[src/rtl/onchip_mem_loader_pkg.sv]
// Shared definitions for the on-chip memory stream loader.
// Holds the memory geometry, the byte-lane mask constants and the
// loader state encoding used by the top-level FSM.
package onchip_mem_loader_pkg;

  localparam int ADDR_W    = 11;
  localparam int MEM_WORDS = 1860;
  localparam int CNT_W     = 12;

  // Byte-lane masks: only the low lane, or both lanes of a 16-bit word.
  localparam logic [1:0] BE_LO  = 2'b01;
  localparam logic [1:0] BE_ALL = 2'b11;

  typedef enum logic [2:0] {
    IDLE  = 3'd0,
    RX_LO = 3'd1,
    RX_HI = 3'd2,
    WR    = 3'd3,
    VA    = 3'd4,
    VC    = 3'd5,
    FIN   = 3'd6
  } loader_state_t;

  // Expands a 2-bit byte enable into a 16-bit data mask.
  function automatic logic [15:0] lane_mask(input logic [1:0] be);
    return {{8{be[1]}}, {8{be[0]}}};
  endfunction

endpackage

[src/rtl/loader_byte_packer.sv]
// Byte-stream front end of the loader.
// Performs the valid/ready handshake, packs bytes little-endian into a
// 16-bit lane buffer and flags the final byte of the programmed count.
//
// Ports:
//   clk, reset_n     - clock and synchronous active-low reset
//   load             - accepted start; loads byte_count, clears the buffer
//   byte_count       - number of bytes in this transfer
//   rx_lo, rx_hi     - FSM is waiting for the low / high byte of a word
//   in_data/in_valid - upstream byte stream
//   in_ready         - a byte is accepted this cycle when in_valid is high
//   byte_fire        - handshake completed this cycle
//   last_byte        - the byte taken this cycle is the final one
//   word_data        - packed word (high lane zero for a lone low byte)
//   word_be          - byte enable matching word_data
module loader_byte_packer #(
  parameter int CNT_W = 12
) (
  input  logic             clk,
  input  logic             reset_n,
  input  logic             load,
  input  logic [CNT_W-1:0] byte_count,
  input  logic             rx_lo,
  input  logic             rx_hi,
  input  logic [7:0]       in_data,
  input  logic             in_valid,
  output logic             in_ready,
  output logic             byte_fire,
  output logic             last_byte,
  output logic [15:0]      word_data,
  output logic [1:0]       word_be
);
  import onchip_mem_loader_pkg::*;

  logic [CNT_W-1:0] bytes_left;
  logic [15:0]      lane_buf;
  logic [1:0]       be_q;

  assign in_ready  = rx_lo | rx_hi;
  assign byte_fire = in_ready & in_valid;
  assign last_byte = byte_fire && (bytes_left == CNT_W'(1));
  assign word_data = lane_buf;
  assign word_be   = be_q;

  // A low byte always clears the high lane so an odd trailing byte is
  // written as 0x00nn with only the low lane enabled.
  always_ff @(posedge clk) begin
    if (!reset_n) begin
      bytes_left <= '0;
      lane_buf   <= '0;
      be_q       <= '0;
    end else if (load) begin
      bytes_left <= byte_count;
      lane_buf   <= '0;
      be_q       <= '0;
    end else if (byte_fire) begin
      bytes_left <= bytes_left - 1'b1;
      if (rx_lo) begin
        lane_buf <= {8'h00, in_data};
        be_q     <= BE_LO;
      end else begin
        lane_buf[15:8] <= in_data;
        be_q           <= BE_ALL;
      end
    end
  end

endmodule

[src/rtl/onchip_mem_stream_loader.sv]
// Boot-time loader that streams bytes into the single-port on-chip memory.
// Bytes are packed little-endian into 16-bit words, written from a
// programmed base address, then read back and checked against the running
// checksum of what was written.
//
// Ports:
//   clk, reset_n          - clock and synchronous active-low reset
//   start                 - one-cycle pulse; ignored while busy
//   base_addr, byte_count - transfer parameters latched on start
//   in_data/in_valid/in_ready - byte stream handshake
//   mem_*                 - memory master interface (readdata has 1-cycle latency)
//   busy                  - operation in progress
//   done, error           - sticky status, cleared by the next accepted start
//   checksum              - sum mod 2^16 of the lane-masked words written
module onchip_mem_stream_loader #(
  parameter int ADDR_W    = 11,
  parameter int MEM_WORDS = 1860,
  parameter int CNT_W     = 12
) (
  input  logic              clk,
  input  logic              reset_n,
  input  logic              start,
  input  logic [ADDR_W-1:0] base_addr,
  input  logic [CNT_W-1:0]  byte_count,
  input  logic [7:0]        in_data,
  input  logic              in_valid,
  output logic              in_ready,
  output logic [ADDR_W-1:0] mem_address,
  output logic [1:0]        mem_byteenable,
  output logic              mem_chipselect,
  output logic              mem_write,
  output logic [15:0]       mem_writedata,
  output logic              mem_clken,
  input  logic [15:0]       mem_readdata,
  output logic              busy,
  output logic              done,
  output logic              error,
  output logic [15:0]       checksum
);
  import onchip_mem_loader_pkg::*;

  loader_state_t     state_q;
  logic [ADDR_W-1:0] base_q;
  logic [CNT_W-1:0]  words_q;
  logic [ADDR_W-1:0] word_idx_q;
  logic              odd_q;
  logic [15:0]       checksum_q;
  logic [15:0]       verify_q;
  logic              busy_q;
  logic              done_q;
  logic              error_q;

  logic              start_accept;
  logic              byte_fire;
  logic              last_byte;
  logic [15:0]       word_data;
  logic [1:0]        word_be;
  logic [CNT_W-1:0]  words_calc;
  logic [CNT_W:0]    range_end;
  logic              range_bad;
  logic [ADDR_W-1:0] word_idx_next;
  logic              last_word;
  logic [15:0]       verify_mask;
  logic [15:0]       verify_next;
  logic              in_access;

  assign start_accept = (state_q == IDLE) && start;

  // ceil(byte_count/2) without needing an extra carry bit.
  assign words_calc = {1'b0, byte_count[CNT_W-1:1]} + CNT_W'(byte_count[0]);

  // One bit wider than the count so base+words cannot overflow the check.
  assign range_end = (CNT_W+1)'(base_addr) + (CNT_W+1)'(words_calc);
  assign range_bad = range_end > (CNT_W+1)'(MEM_WORDS);

  // Word index never exceeds MEM_WORDS thanks to the range check, so the
  // address-width counter cannot wrap.
  assign word_idx_next = word_idx_q + 1'b1;
  assign last_word     = (CNT_W'(word_idx_next) == words_q);

  // The trailing word of an odd-length load only owns its low byte; the
  // memory's high byte is whatever was there before and must be ignored.
  assign verify_mask = (last_word && odd_q) ? lane_mask(BE_LO) : lane_mask(BE_ALL);
  assign verify_next = verify_q + (mem_readdata & verify_mask);

  loader_byte_packer #(
    .CNT_W (CNT_W)
  ) u_packer (
    .clk        (clk),
    .reset_n    (reset_n),
    .load       (start_accept),
    .byte_count (byte_count),
    .rx_lo      (state_q == RX_LO),
    .rx_hi      (state_q == RX_HI),
    .in_data    (in_data),
    .in_valid   (in_valid),
    .in_ready   (in_ready),
    .byte_fire  (byte_fire),
    .last_byte  (last_byte),
    .word_data  (word_data),
    .word_be    (word_be)
  );

  // Main sequencer: receive bytes, write one word per WR cycle, then a
  // two-cycle-per-word read-back that rebuilds the checksum for comparison.
  // Empty or out-of-range requests go straight to FIN without touching memory.
  always_ff @(posedge clk) begin
    if (!reset_n) begin
      state_q    <= IDLE;
      base_q     <= '0;
      words_q    <= '0;
      word_idx_q <= '0;
      odd_q      <= 1'b0;
      checksum_q <= '0;
      verify_q   <= '0;
      busy_q     <= 1'b0;
      done_q     <= 1'b0;
      error_q    <= 1'b0;
    end else begin
      case (state_q)
        IDLE: begin
          if (start) begin
            base_q     <= base_addr;
            words_q    <= words_calc;
            odd_q      <= byte_count[0];
            word_idx_q <= '0;
            checksum_q <= '0;
            verify_q   <= '0;
            busy_q     <= 1'b1;
            done_q     <= 1'b0;
            error_q    <= (byte_count != '0) && range_bad;
            if ((byte_count == '0) || range_bad) begin
              state_q <= FIN;
            end else begin
              state_q <= RX_LO;
            end
          end
        end
        RX_LO: begin
          if (byte_fire) begin
            state_q <= last_byte ? WR : RX_HI;
          end
        end
        RX_HI: begin
          if (byte_fire) begin
            state_q <= WR;
          end
        end
        WR: begin
          checksum_q <= checksum_q + (word_data & lane_mask(word_be));
          if (last_word) begin
            word_idx_q <= '0;
            state_q    <= VA;
          end else begin
            word_idx_q <= word_idx_next;
            state_q    <= RX_LO;
          end
        end
        VA: begin
          state_q <= VC;
        end
        VC: begin
          verify_q <= verify_next;
          if (last_word) begin
            error_q <= error_q | (verify_next != checksum_q);
            state_q <= FIN;
          end else begin
            word_idx_q <= word_idx_next;
            state_q    <= VA;
          end
        end
        FIN: begin
          busy_q  <= 1'b0;
          done_q  <= 1'b1;
          state_q <= IDLE;
        end
        default: begin
          state_q <= IDLE;
        end
      endcase
    end
  end

  // Memory strobes decode straight from state so a reset drops them on the
  // very next cycle; address and data read as zero when not selected.
  assign in_access      = (state_q == WR) || (state_q == VA) || (state_q == VC);
  assign mem_chipselect = in_access;
  assign mem_write      = (state_q == WR);
  assign mem_address    = in_access ? (base_q + word_idx_q) : '0;
  assign mem_writedata  = (state_q == WR) ? word_data : 16'h0000;
  assign mem_byteenable = (state_q == WR) ? word_be : (in_access ? BE_ALL : 2'b00);
  assign mem_clken      = 1'b1;

  assign busy     = busy_q;
  assign done     = done_q;
  assign error    = error_q;
  assign checksum = checksum_q;

endmodule

[config.mk]
export PLATFORM = ihp-sg13g2
export DESIGN_NAME = onchip_mem_stream_loader
export DESIGN_NICKNAME = d
export VERILOG_FILES = /design/src/rtl/onchip_mem_loader_pkg.sv /design/src/rtl/loader_byte_packer.sv /design/src/rtl/onchip_mem_stream_loader.sv
export SDC_FILE = /design/constraint.sdc
export NUM_CORES = 1
export LEC_CHECK = 0
export BUFFER_PORTS_ARGS = -buffer_cell sg13g2_buf_2
export CAP_MARGIN = 10
export CORE_UTILIZATION = 30
export DETAILED_ROUTE_END_ITERATION = 8
export PLACE_DENSITY = 0.44
export SETUP_SLACK_MARGIN = 0.05
export SLEW_MARGIN = 0
export SYNTH_ARGS = -nofsm -noshare
export SYNTH_HDL_FRONTEND = slang
export SYNTH_HIERARCHICAL = 1
export SYNTH_SLANG_ARGS = --single-unit
[constraint.sdc]
create_clock -name clk -period 2.9 [get_ports clk]
set_input_delay 0.145 -clock clk [delete_from_list [all_inputs] [get_ports clk]]
set_output_delay 0.145 -clock clk [all_outputs]
set_load 0.03 [all_outputs]
==> impl_metrics.py, run 1 <==
metrics = {
    "grt": {
        "grtUsageTotal_pct": 7.03,
        "antenna_found_initial": 0,
        "grt_pass1_vias": 9136,
        "overflow": 0,
        "grt_pass1_wl_microns": 59900,
        "grt_max_degree": 17,
    },
    "layout": {
        "areaGrowthSynthToFinish_pct": 14.0,
        "diodes": 0,
        "seq_area_sq_um": 5050,
        "nets": 1544,
        "drive_gt1_share_pct": 10.1,
        "multi_input_area_sq_um": 9970,
        "fillers": 3680,
    },
    "critical_path": {
        "critPathBufInv": 3,
        "worstPathRequired_ns": 3.08,
        "slowest_delay_ns": 0.23,
        "crit_chain": "and4_2, buf_2, and2_1, a21oi_2, nor4_2, nand4_1, buf_4, a21oi_2, or4_1, buf_1, a21oi_2, nor3_2, a221oi_1, a221oi_1, or4_1, mux2_1, a21oi_2",
        "path_common_cell": "a21oi_2",
        "cp_max_fo": 7,
        "slowest_stage": "dfrbpq_1",
        "crit_type": "reg2reg",
        "arrival_ns": 2.90,
        "endpoint_kind": "flip-flop",
        "start_kind": "flip-flop",
        "path_delay_family": "simple AND/OR/NAND/NOR gates",
    },
    "detailed_routing": {
        "dr_wl_metal3_microns": 18800,
        "drtIter0Drc": 314,
        "post-route-drc-count": 0,
        "metal4WireLength_microns": 437,
        "routed_wire_length_per_instance_microns": 25.7,
        "ant_nets": 0,
        "drt-metal2-wl_microns": 19200,
        "via_count": 8894,
        "vias_per_cell": 5.93,
        "wl_microns": 38500,
        "firstDrtPassIters": 4,
    },
    "timing": {
        "setup_tns_ns": 0,
        "setup_viol": 0,
        "maxSlewViolCount": 0,
        "final.setup.worst_slack_ns": 0.180,
        "timing.hold.ws_ns": 0.0314,
        "max_freq_ghz": 0.368,
        "period_needed_ns": 2.72,
        "skew_ns": 0.00790,
        "rsz0062_at_grt": "true",
        "hold_violations": 0,
        "worstMarginPinSlew_ns": 0.501,
        "drv_fanout": 1,
        "slew_headroom_pct": 80.0,
        "fin_crit_sh_pct": 93.8,
    },
    "clock_network": {
        "cts_buffer_depth": 2,
        "numCtsBuffers": 17,
        "cts_tree": "built",
        "h-tree-depth": 4,
        "clk_pin_slew_ns": 0.03,
        "root_buffer": "buf_8",
        "clock_latency_ns": 0.30,
        "cts.sinks": 103,
    },
    "floorplanning": {
        "die_y_microns": 268,
        "dieWidth_microns": 268,
        "initial_core_util_pct": 30.5,
        "core_sq_um": 53700,
        "tapCellCount": 0,
        "ios": 103,
        "row_count": 61,
        "die_area_sq_um": 72100,
    },
    "yosys": {
        "synth_ff_type": "dfrbpq_1",
        "synth-seq-cells": 103,
        "yosysWarnings": 4,
        "synth_area_per_cell_sq_um": 12.8,
        "netlist_instances": 1282,
        "yosysSeqAreaShare_pct": 30.9,
        "synth_area_sq_um": 16300,
        "ys_types": 37,
    },
    "pwr": {
        "p_leak_nw": 2230,
        "pwr_density_cell_nw_per_um2": 264,
        "internal_power_mw": 3.49,
        "pwr-share-comb_pct": 26.5,
        "clockPowerShare_pct": 26.6,
        "switchingPower_mw": 1.42,
        "irDropWorstVdd_mv": 5.06,
        "switching_share_pct": 28.9,
        "pwr-share-seq_pct": 46.9,
    },
    "placement": {
        "dp_hpwl_microns": 31200,
        "io_buffer_count": 101,
        "pre_cts_ws_ns": 0.0437,
        "place_congestion": 0.508,
    },
    "run": {
        "maxCapViolations": 0,
    },
    "hold_path": {
        "worstHoldPathType": "in2reg",
    },
    "status": {
        "status": "finished, violations left",
        "violations": "fanout limit",
    },
}
-- what timing repair did --
| item | in CTS | in global routing |
|---|---|---|
| resized for setup | 2 | 15 |
| endpoints found under the setup margin | 2 | 5 |
| hold buffers | 2 | 0 |
| endpoints found under the hold margin | 2 | 0 |
| pin swaps | 2 | 17 |
| setup buffers | 1 | 14 |
-- path summary, 6_finish.rpt --
path | end | slack [ns] | startpoint | cells past startpoint
worst min-delay path | u_packer/word_data[7]$_SDFFE_PP0P_ | 0.03 | in_data[7] | 3
worst max-delay path | error$_SDFFE_PN0P_ | 0.18 | word_idx_q[3]$_SDFFE_PN0P_ | 17
worst min register to register | base_q[10]$_SDFFE_PN0P_ | 0.31 | base_q[10]$_SDFFE_PN0P_ | 2
worst max register to register | error$_SDFFE_PN0P_ | 0.18 | word_idx_q[3]$_SDFFE_PN0P_ | 17
-- placed cells by master (no fill, tap or decap), types with 40 or more instances in the layout --
cell type and instances:
buf_1 97, nor3_1 53, nand3_1 40, o21ai_1 104, dfrbpq_1 100, buf_2 105
and2_1 46, tiehi 104, xnor2_1 67, nand2_1 120, nor2_1 151, inv_1 67
a21oi_1 129
-- stage by stage --
| stage | instances | cell area [sq um] | power, mW | util (%) |
|---|---|---|---|---|
| 2_1_floorplan | 1384 | 17100 | 3.26 | - |
| 3_3_place_gp | 1457 | 17600 | 3.62 | 32.8 |
| 3_5_place_dp | 1457 | 17600 | 3.63 | 32.8 |
| 4_1_cts | 1486 | 18500 | 4.96 | 34.4 |
| 5_1_grt | 1500 | 18600 | 5.21 | 34.7 |
| 6_report | 1500 | 18600 | 4.91 | 34.7 |
-- layer usage --
layer	up-vias	track usage [%]	share of wire, %
Metal1	4786	-	-
Metal2	4022	15.9	50
Metal3	86	12.5	49
Metal4	0	0	1.1
Metal5	-	0	0
-- layout make-up --
cell class / count / share of cell area (%)
clock buffers: 17 / 4.02
multi-input cells: 1001 / 53.5
clock inverters: 9 / 0.263
tie cells: 104 / 4.05
repair buffers: 207 / 9.30
inverters: 59 / 1.73
flip-flops and latches: 103 / 27.1
-- sequential cells by signal, summed over array words and instances, names as in the netlist --
| signal | cells |
|---|---|
| busy | 1 |
| checksum | 16 |
| verify_q | 16 |
| u_packer/word_be | 2 |
| word_idx_q | 11 |
| u_packer/bytes_left | 12 |
| u_packer/word_data | 16 |
| words_q | 12 |
| state_q | 3 |
| base_q | 11 |
| done | 1 |
| odd_q | 1 |
| error | 1 |
-- worst register-to-register path: stages, from the launching register on --
cell and delay (ns):
dfrbpq_1 0.23, and4_2 0.21, buf_2 0.10, and2_1 0.14
a21oi_2 0.10, nor4_2 0.19, nand4_1 0.15, buf_4 0.13
a21oi_2 0.08, or4_1 0.17, buf_1 0.11, a21oi_2 0.07
nor3_2 0.13, a221oi_1 0.13, a221oi_1 0.23, or4_1 0.18
mux2_1 0.19, a21oi_2 0.07
-- cells by family after synthesis --
group / after synthesis / synth area share [%]
xor gates and xnor gates: 102 / 9.06
AOI/OAI and AO/OA: 333 / 20.6
other: 2 / 0.0888
buffers and inverters: 176 / 8.22
and+or+nand+nor: 556 / 30.1
muxes: 10 / 1.11
DFF: 103 / 30.9
-- Yosys cell counts, types with 2 or more instances --
cell	count	area share (%)
buf_4	6	0.53
mux2_1	10	1.1
or3_1	8	0.62
nor2_1	152	6.7
a21o_1	37	2.9
and4_1	6	0.53
nor4_1	18	1.2
and3_1	11	0.85
nand3_1	40	2.2
xnor2_1	67	5.9
buf_8	4	0.58
or4_1	10	0.89
nand4_1	13	0.87
a21oi_1	130	7.2
xor2_1	35	3.1
a221oi_1	22	2.0
a21oi_2	6	0.53
nor3_2	2	0.20
o21ai_1	104	5.8
nand2b_1	16	0.89
or2_1	20	1.1
nand3b_1	14	1.1
nor2b_1	18	1.0
dfrbpq_1	103	31
tiehi	2	0.089
buf_1	92	4.1
a22oi_1	34	2.3
inv_1	58	1.9
nor4_2	6	0.80
buf_2	14	0.78
nor3_1	54	3.0
nand2_1	120	5.3
and2_1	46	2.6
-- power groups by stage --
stage | clock network [mW] | logic (mW) | registers [mW]
3_5_place_dp | 0 | 1.30 | 2.33
2_1_floorplan | 0 | 0.994 | 2.26
3_3_place_gp | 0 | 1.30 | 2.33
5_1_grt | 1.41 | 1.47 | 2.33
4_1_cts | 1.35 | 1.31 | 2.31
6_report | 1.31 | 1.30 | 2.30
Note: power is estimated with default switching activity, not from simulation.
==> run 2, diff against run 1 <==
--- a/config.mk
+++ b/config.mk
@@ -9,6 +9,7 @@
 export CAP_MARGIN = 10
 export CORE_UTILIZATION = 30
 export DETAILED_ROUTE_END_ITERATION = 8
+export HOLD_SLACK_MARGIN = 0.15
 export PLACE_DENSITY = 0.44
 export SETUP_SLACK_MARGIN = 0.05
 export SLEW_MARGIN = 0
==> impl_metrics.py, run 2 (synthesis gave the netlist of run 1 again) <==
metrics = {
    "status": {
        "status": "finished, violations left",
        "violations": "fanout limit",
    },
    "pwr": {
        "clockPowerShare_pct": 26.5,
        "switching_share_pct": 28.8,
        "pwr-share-comb_pct": 26.9,
        "pwr_density_cell_nw_per_um2": 258,
        "p_leak_nw": 2210,
        "internal_power_mw": 3.51,
        "irDropWorstVdd_mv": 5.05,
        "pwr-share-seq_pct": 46.6,
        "p_total_mw": 4.94,
        "switchingPower_mw": 1.42,
    },
    "critical_path": {
        "worstPathRequired_ns": 3.08,
        "arrival_ns": 2.89,
        "start_kind": "flip-flop",
        "cp_max_fo": 7,
        "endpoint_kind": "flip-flop",
        "crit_type": "reg2reg",
    },
    "placement": {
        "io_buffer_count": 101,
        "place_congestion": 0.508,
        "dp_hpwl_microns": 31200,
        "pre_cts_ws_ns": 0.0437,
    },
    "layout": {
        "drive_gt1_share_pct": 9.85,
        "nets": 1577,
        "layout_commonest_cell": "nor2_1",
        "diodes": 0,
        "areaGrowthSynthToFinish_pct": 17.3,
        "final_cell_mix": "151 x nor2_1, 129 x a21oi_1, 120 x nand2_1, 105 x buf_2",
    },
    "grt": {
        "grt_pass1_wl_microns": 60800,
        "grt_max_degree": 17,
        "grtUsageTotal_pct": 7.12,
        "antenna_found_initial": 0,
        "overflow": 0,
        "grt_pass1_vias": 9277,
    },
    "detailed_routing": {
        "via_count": 9056,
        "post-route-drc-count": 0,
        "wl_microns": 39000,
        "ant_nets": 0,
        "firstDrtPassIters": 5,
        "vias_per_cell": 5.91,
        "routed_wire_length_per_instance_microns": 25.5,
        "drtIter0Drc": 336,
    },
    "floorplanning": {
        "die_y_microns": 268,
        "die_area_sq_um": 72100,
        "dieWidth_microns": 268,
        "row_count": 61,
        "ios": 103,
        "initial_core_util_pct": 30.5,
        "tapCellCount": 0,
        "core_sq_um": 53700,
    },
    "clock_network": {
        "numCtsBuffers": 17,
        "cts_buffer_depth": 2,
        "cts.sinks": 103,
        "clk_pin_slew_ns": 0.03,
        "clock_latency_ns": 0.30,
        "cts_tree": "built",
        "h-tree-depth": 4,
        "root_buffer": "buf_8",
    },
    "timing": {
        "setup_viol": 0,
        "rsz0062_at_grt": "true",
        "drv_fanout": 1,
        "period_needed_ns": 2.71,
        "max_freq_ghz": 0.369,
        "skew_ns": 0.00687,
        "slew_headroom_pct": 80.2,
        "fin_crit_sh_pct": 93.4,
        "hold_violations": 0,
        "worstMarginPinSlew_ns": 0.496,
        "final.setup.worst_slack_ns": 0.191,
        "maxSlewViolCount": 0,
    },
    "run": {
        "maxCapViolations": 0,
    },
    "hold_path": {
        "worstHoldPathType": "in2reg",
    },
}
run 2: cell types whose count changed in the layout (fill, tap and decap cells not counted), sizes merged:
cell | before | now
dlygate4sd3 | 2 | 35
run 2: stage by stage:
stage	util [%]	TNS (ns)	hold slack [ns]	instances	area, sq um
finish	35.7	0	0.194	1533	19200
global route	35.7	-0.00330	0.187	1533	19200
CTS	35.4	0	0.159	1519	19000
detailed placement	32.8	0	0.312	1457	17600
global placement	32.8	0	0.313	1457	17600
floorplan	-	0	0.232	1384	17100
run 2: repair_timing:
item / in CTS / in global routing
endpoints found under the hold margin: 45 / 0
setup endpoints to repair: 2 / 5
pin swaps: 2 / 17
hold buffers: 35 / 0
setup buffers: 1 / 14
resized for setup: 2 / 15
run 2: routing by layer:
layer	vias up	GRT usage (%)	wire length, microns	part of all wire (%)
Metal4	0	0.0656	723	1.9
Metal2	4087	16.2	19400	50
Metal1	4853	-	-	-
Metal3	116	12.5	18900	48
Metal5	-	0	0	0
run 2: path summary, 6_finish.rpt:
| path | startpoint | to | slack (ns) | cells past startpoint |
|---|---|---|---|---|
| setup / recovery | word_idx_q[3]$_SDFFE_PN0P_ | error$_SDFFE_PN0P_ | 0.19 | 17 |
| hold / removal | mem_readdata[0] | verify_q[0]$_SDFFE_PN0P_ | 0.19 | 4 |
| setup reg to reg | word_idx_q[3]$_SDFFE_PN0P_ | error$_SDFFE_PN0P_ | 0.19 | 17 |
| hold reg to reg | base_q[10]$_SDFFE_PN0P_ | base_q[10]$_SDFFE_PN0P_ | 0.32 | 2 |
run 2: power by group through the flow:
stage | Sequential, mW | Combinational, mW | Clock (mW)
floorplan | 2.26 | 0.994 | 0
global placement | 2.33 | 1.30 | 0
detailed placement | 2.33 | 1.30 | 0
CTS | 2.31 | 1.34 | 1.35
global route | 2.33 | 1.50 | 1.41
finish | 2.30 | 1.33 | 1.31
run 2: final cells by class:
| cell class | instances | area (sq um) |
|---|---|---|
| clock inverters | 9 | 49.0 |
| flip-flops and latches | 103 | 5050 |
| inverters | 59 | 323 |
| clock buffers | 17 | 749 |
| tie cells | 104 | 755 |
| multi-input cells | 1001 | 9970 |
| fillers | 3635 | 34500 |
| repair buffers | 240 | 2270 |
run 2: worst max-delay path, cell delays in order, from the launching register on:
cell	delay [ns]
dfrbpq_1	0.23
and4_2	0.21
buf_2	0.10
and2_1	0.14
a21oi_2	0.10
nor4_2	0.18
nand4_1	0.15
buf_4	0.13
a21oi_2	0.08
or4_1	0.17
buf_1	0.11
a21oi_2	0.07
nor3_2	0.13
a221oi_1	0.13
a221oi_1	0.23
or4_1	0.17
mux2_1	0.18
a21oi_2	0.07
==> run 3, diff against run 2 <==
--- a/config.mk
+++ b/config.mk
@@ -5,12 +5,13 @@
 export SDC_FILE = /design/constraint.sdc
 export NUM_CORES = 1
 export LEC_CHECK = 0
+export ABC_AREA = 1
 export BUFFER_PORTS_ARGS = -buffer_cell sg13g2_buf_2
 export CAP_MARGIN = 10
 export CORE_UTILIZATION = 30
 export DETAILED_ROUTE_END_ITERATION = 8
 export HOLD_SLACK_MARGIN = 0.15
-export PLACE_DENSITY = 0.44
+export PLACE_DENSITY = 0.45
 export SETUP_SLACK_MARGIN = 0.05
 export SLEW_MARGIN = 0
 export SYNTH_ARGS = -nofsm -noshare
==> impl_metrics.py, run 3 <==
metrics = {
    "pwr": {
        "pwr_density_cell_nw_per_um2": 298,
        "p_leak_nw": 1760,
        "internal_power_mw": 3.54,
        "switchingPower_mw": 1.38,
        "pwr-share-comb_pct": 25.1,
        "pwr-share-seq_pct": 48.7,
        "p_total_mw": 4.92,
        "clockPowerShare_pct": 26.2,
        "irDropWorstVdd_mv": 3.52,
        "switching_share_pct": 28.0,
    },
    "timing": {
        "max_freq_ghz": 0.374,
        "maxSlewViolCount": 0,
        "period_needed_ns": 2.67,
        "rsz0062_at_grt": "true",
        "hold_violations": 0,
        "slew_headroom_pct": 89.9,
        "fin_crit_sh_pct": 92.2,
        "worstMarginPinSlew_ns": 0.253,
        "setup_viol": 0,
        "drv_fanout": 1,
        "skew_ns": 0.00390,
    },
    "grt": {
        "grt_pass1_vias": 7472,
        "grt_max_degree": 17,
        "antenna_found_initial": 0,
        "overflow": 0,
        "grt_pass1_wl_microns": 48000,
        "grtUsageTotal_pct": 6.78,
        "grt_util_metal4_pct": 0,
        "globalRoutemetal2Util_pct": 15.3,
        "gr-usage-metal3_pct": 12.0,
        "busiest_layer": "Metal2",
    },
    "detailed_routing": {
        "drtIter0Drc": 270,
        "vias_per_cell": 5.31,
        "ant_nets": 0,
        "via_count": 7252,
        "post-route-drc-count": 0,
        "routed_wire_length_per_instance_microns": 22.7,
        "wl_microns": 31000,
        "firstDrtPassIters": 6,
    },
    "critical_path": {
        "crit_chain": "nand2_2, nor3_2, nand4_1, nor2_2, nand3_1, xnor2_1, xnor2_1, nand3_1, buf_4, nand3_1, buf_1, nand2_1, xor2_1, xnor2_1, nand3_1, nor2_1, nand2_1, nor2_1, nand2_1, a21oi_2, nand2_2, nand2_2, a21oi_2",
        "path_common_cell": "nand3_1",
        "start_kind": "flip-flop",
        "worstPathRequired_ns": 3.08,
        "worst-r2r-cell-count": 23,
        "arrival_ns": 2.85,
        "slowest_stage": "dfrbpq_2",
        "endpoint_kind": "flip-flop",
        "cp_max_fo": 8,
        "slowest_delay_ns": 0.23,
        "crit_type": "reg2reg",
    },
    "status": {
        "violations": "fanout limit",
        "status": "finished, violations left",
    },
    "hold_path": {
        "worstHoldPathType": "in2reg",
        "whs_path_depth": 4,
    },
    "yosys": {
        "yosys.area.top_type_share_pct": 37.3,
        "synth.area.top_cells": "dfrbpq_1 37%, nand2_1 12%, a21oi_1 8.6%",
        "synthTopCellsByCount": "217 x nand2_1, 153 x inv_1, 128 x a21oi_1, 110 x nor2_1, 103 x dfrbpq_1",
        "synth_ff_type": "dfrbpq_1",
        "yosysMostFrequentCell": "nand2_1",
        "yosysWarnings": 4,
        "synth-seq-cells": 103,
        "netlist_instances": 1090,
        "synth_area_leader_cell": "dfrbpq_1",
        "synth_area_sq_um": 13500,
        "synth_area_per_cell_sq_um": 12.4,
        "ys_types": 37,
        "yosysSeqAreaShare_pct": 37.3,
    },
    "placement": {
        "dp_hpwl_microns": 25500,
        "io_buffer_count": 101,
        "dp_cells": 1308,
        "place_congestion": 0.505,
        "placed_area_sq_um": 15100,
    },
    "layout": {
        "drive_gt1_share_pct": 12.5,
        "final_cells": 1367,
        "final_cell_mix": "217 x nand2_1, 162 x inv_1, 128 x a21oi_1, 110 x nor2_1, 104 x tiehi",
        "diodes": 0,
        "fillers": 3004,
        "areaGrowthSynthToFinish_pct": 21.7,
        "layout_commonest_cell": "nand2_1",
        "nets": 1411,
        "finish.instance_area_sq_um": 16500,
    },
    "clock_network": {
        "clk_pin_slew_ns": 0.03,
        "cts_tree": "built",
        "cts_buffer_depth": 2,
        "clock_latency_ns": 0.30,
        "root_buffer": "buf_8",
        "numCtsBuffers": 17,
        "cts.sinks": 103,
        "h-tree-depth": 4,
    },
    "floorplanning": {
        "row_count": 55,
        "die_area_sq_um": 61200,
        "dieWidth_microns": 247,
        "die_y_microns": 247,
        "tapCellCount": 0,
        "core_sq_um": 44000,
        "ios": 103,
        "initial_core_util_pct": 30.7,
    },
    "run": {
        "maxCapViolations": 0,
    },
}
run 3: per-layer routing:
metal | vias to the layer above | wire (microns) | share of wire [%]
Metal3 | 61 | 15000 | 48
Metal2 | 3161 | 15600 | 50
Metal5 | - | 36 | 0.12
Metal1 | 4026 | - | -
Metal4 | 4 | 360 | 1.2
run 3: area by class of cell:
cell class,instances,area (sq um),share of cell area [%]
tie cells,104,755,4.58
clock buffers,17,749,4.55
clock inverters,9,49.0,0.297
flip-flops and latches,103,5050,30.7
multi-input cells,794,7190,43.7
inverters,156,858,5.21
repair buffers,184,1820,11.0
run 3: power by group through the flow:
stage	logic [mW]	registers (mW)	clock network (mW)
after global placement	1.22	2.42	0
after detailed placement	1.21	2.42	0
after floorplan	0.885	2.37	0
after CTS	1.25	2.40	1.32
after global routing	1.41	2.42	1.37
final	1.24	2.39	1.29
run 3: final timing paths:
| path | from | to | slack (ns) |
|---|---|---|---|
| max | word_idx_q[0]$_SDFFE_PN0P_ | error$_SDFFE_PN0P_ | 0.23 |
| max reg2reg | word_idx_q[0]$_SDFFE_PN0P_ | error$_SDFFE_PN0P_ | 0.23 |
| min | byte_count[10] | u_packer/bytes_left[10]$_SDFFE_PN0P_ | 0.18 |
| min reg2reg | u_packer/word_data[6]$_SDFFE_PP0P_ | u_packer/word_data[6]$_SDFFE_PP0P_ | 0.29 |
run 3: timing repair:
| action | in CTS | in global routing |
|---|---|---|
| hold buffers | 32 | 0 |
| setup buffers | 0 | 1 |
| endpoints found under the hold margin | 42 | 0 |
| setup endpoints to repair | 0 | 5 |
| gates resized for setup | 0 | 5 |
run 3: per-stage QoR:
stage / util [%] / setup WS, ns / TNS [ns] / hold slack (ns)
after global routing: 37.4 / -0.0176 / -0.0176 / 0.177
final: 37.4 / 0.226 / 0 / 0.177
after CTS: 37.4 / 0.0899 / 0 / 0.152
after detailed placement: 34.4 / 0.139 / 0 / 0.279
after global placement: 34.4 / 0.233 / 0 / 0.276
after floorplan: - / 0.603 / 0 / 0.231
run 3: critical path, delay by kind of cell (launching register included):
family / cells / cell delay (ns)
XOR/XNOR: 4 / 0.52
flip-flops: 1 / 0.23
AND/OR/NAND/NOR: 15 / 1.43
buffers and inverters: 2 / 0.22
AO/OA/AOI/OAI: 2 / 0.13
run 3: cell families after synthesis:
group / Yosys count / share of synthesized area [%]
AOI/OAI and AO/OA: 225 / 15.8
xor gates and xnor gates: 56 / 6.01
buffers and inverters: 191 / 9.44
DFF: 103 / 37.3
other: 2 / 0.107
and+or+nand+nor: 513 / 31.4
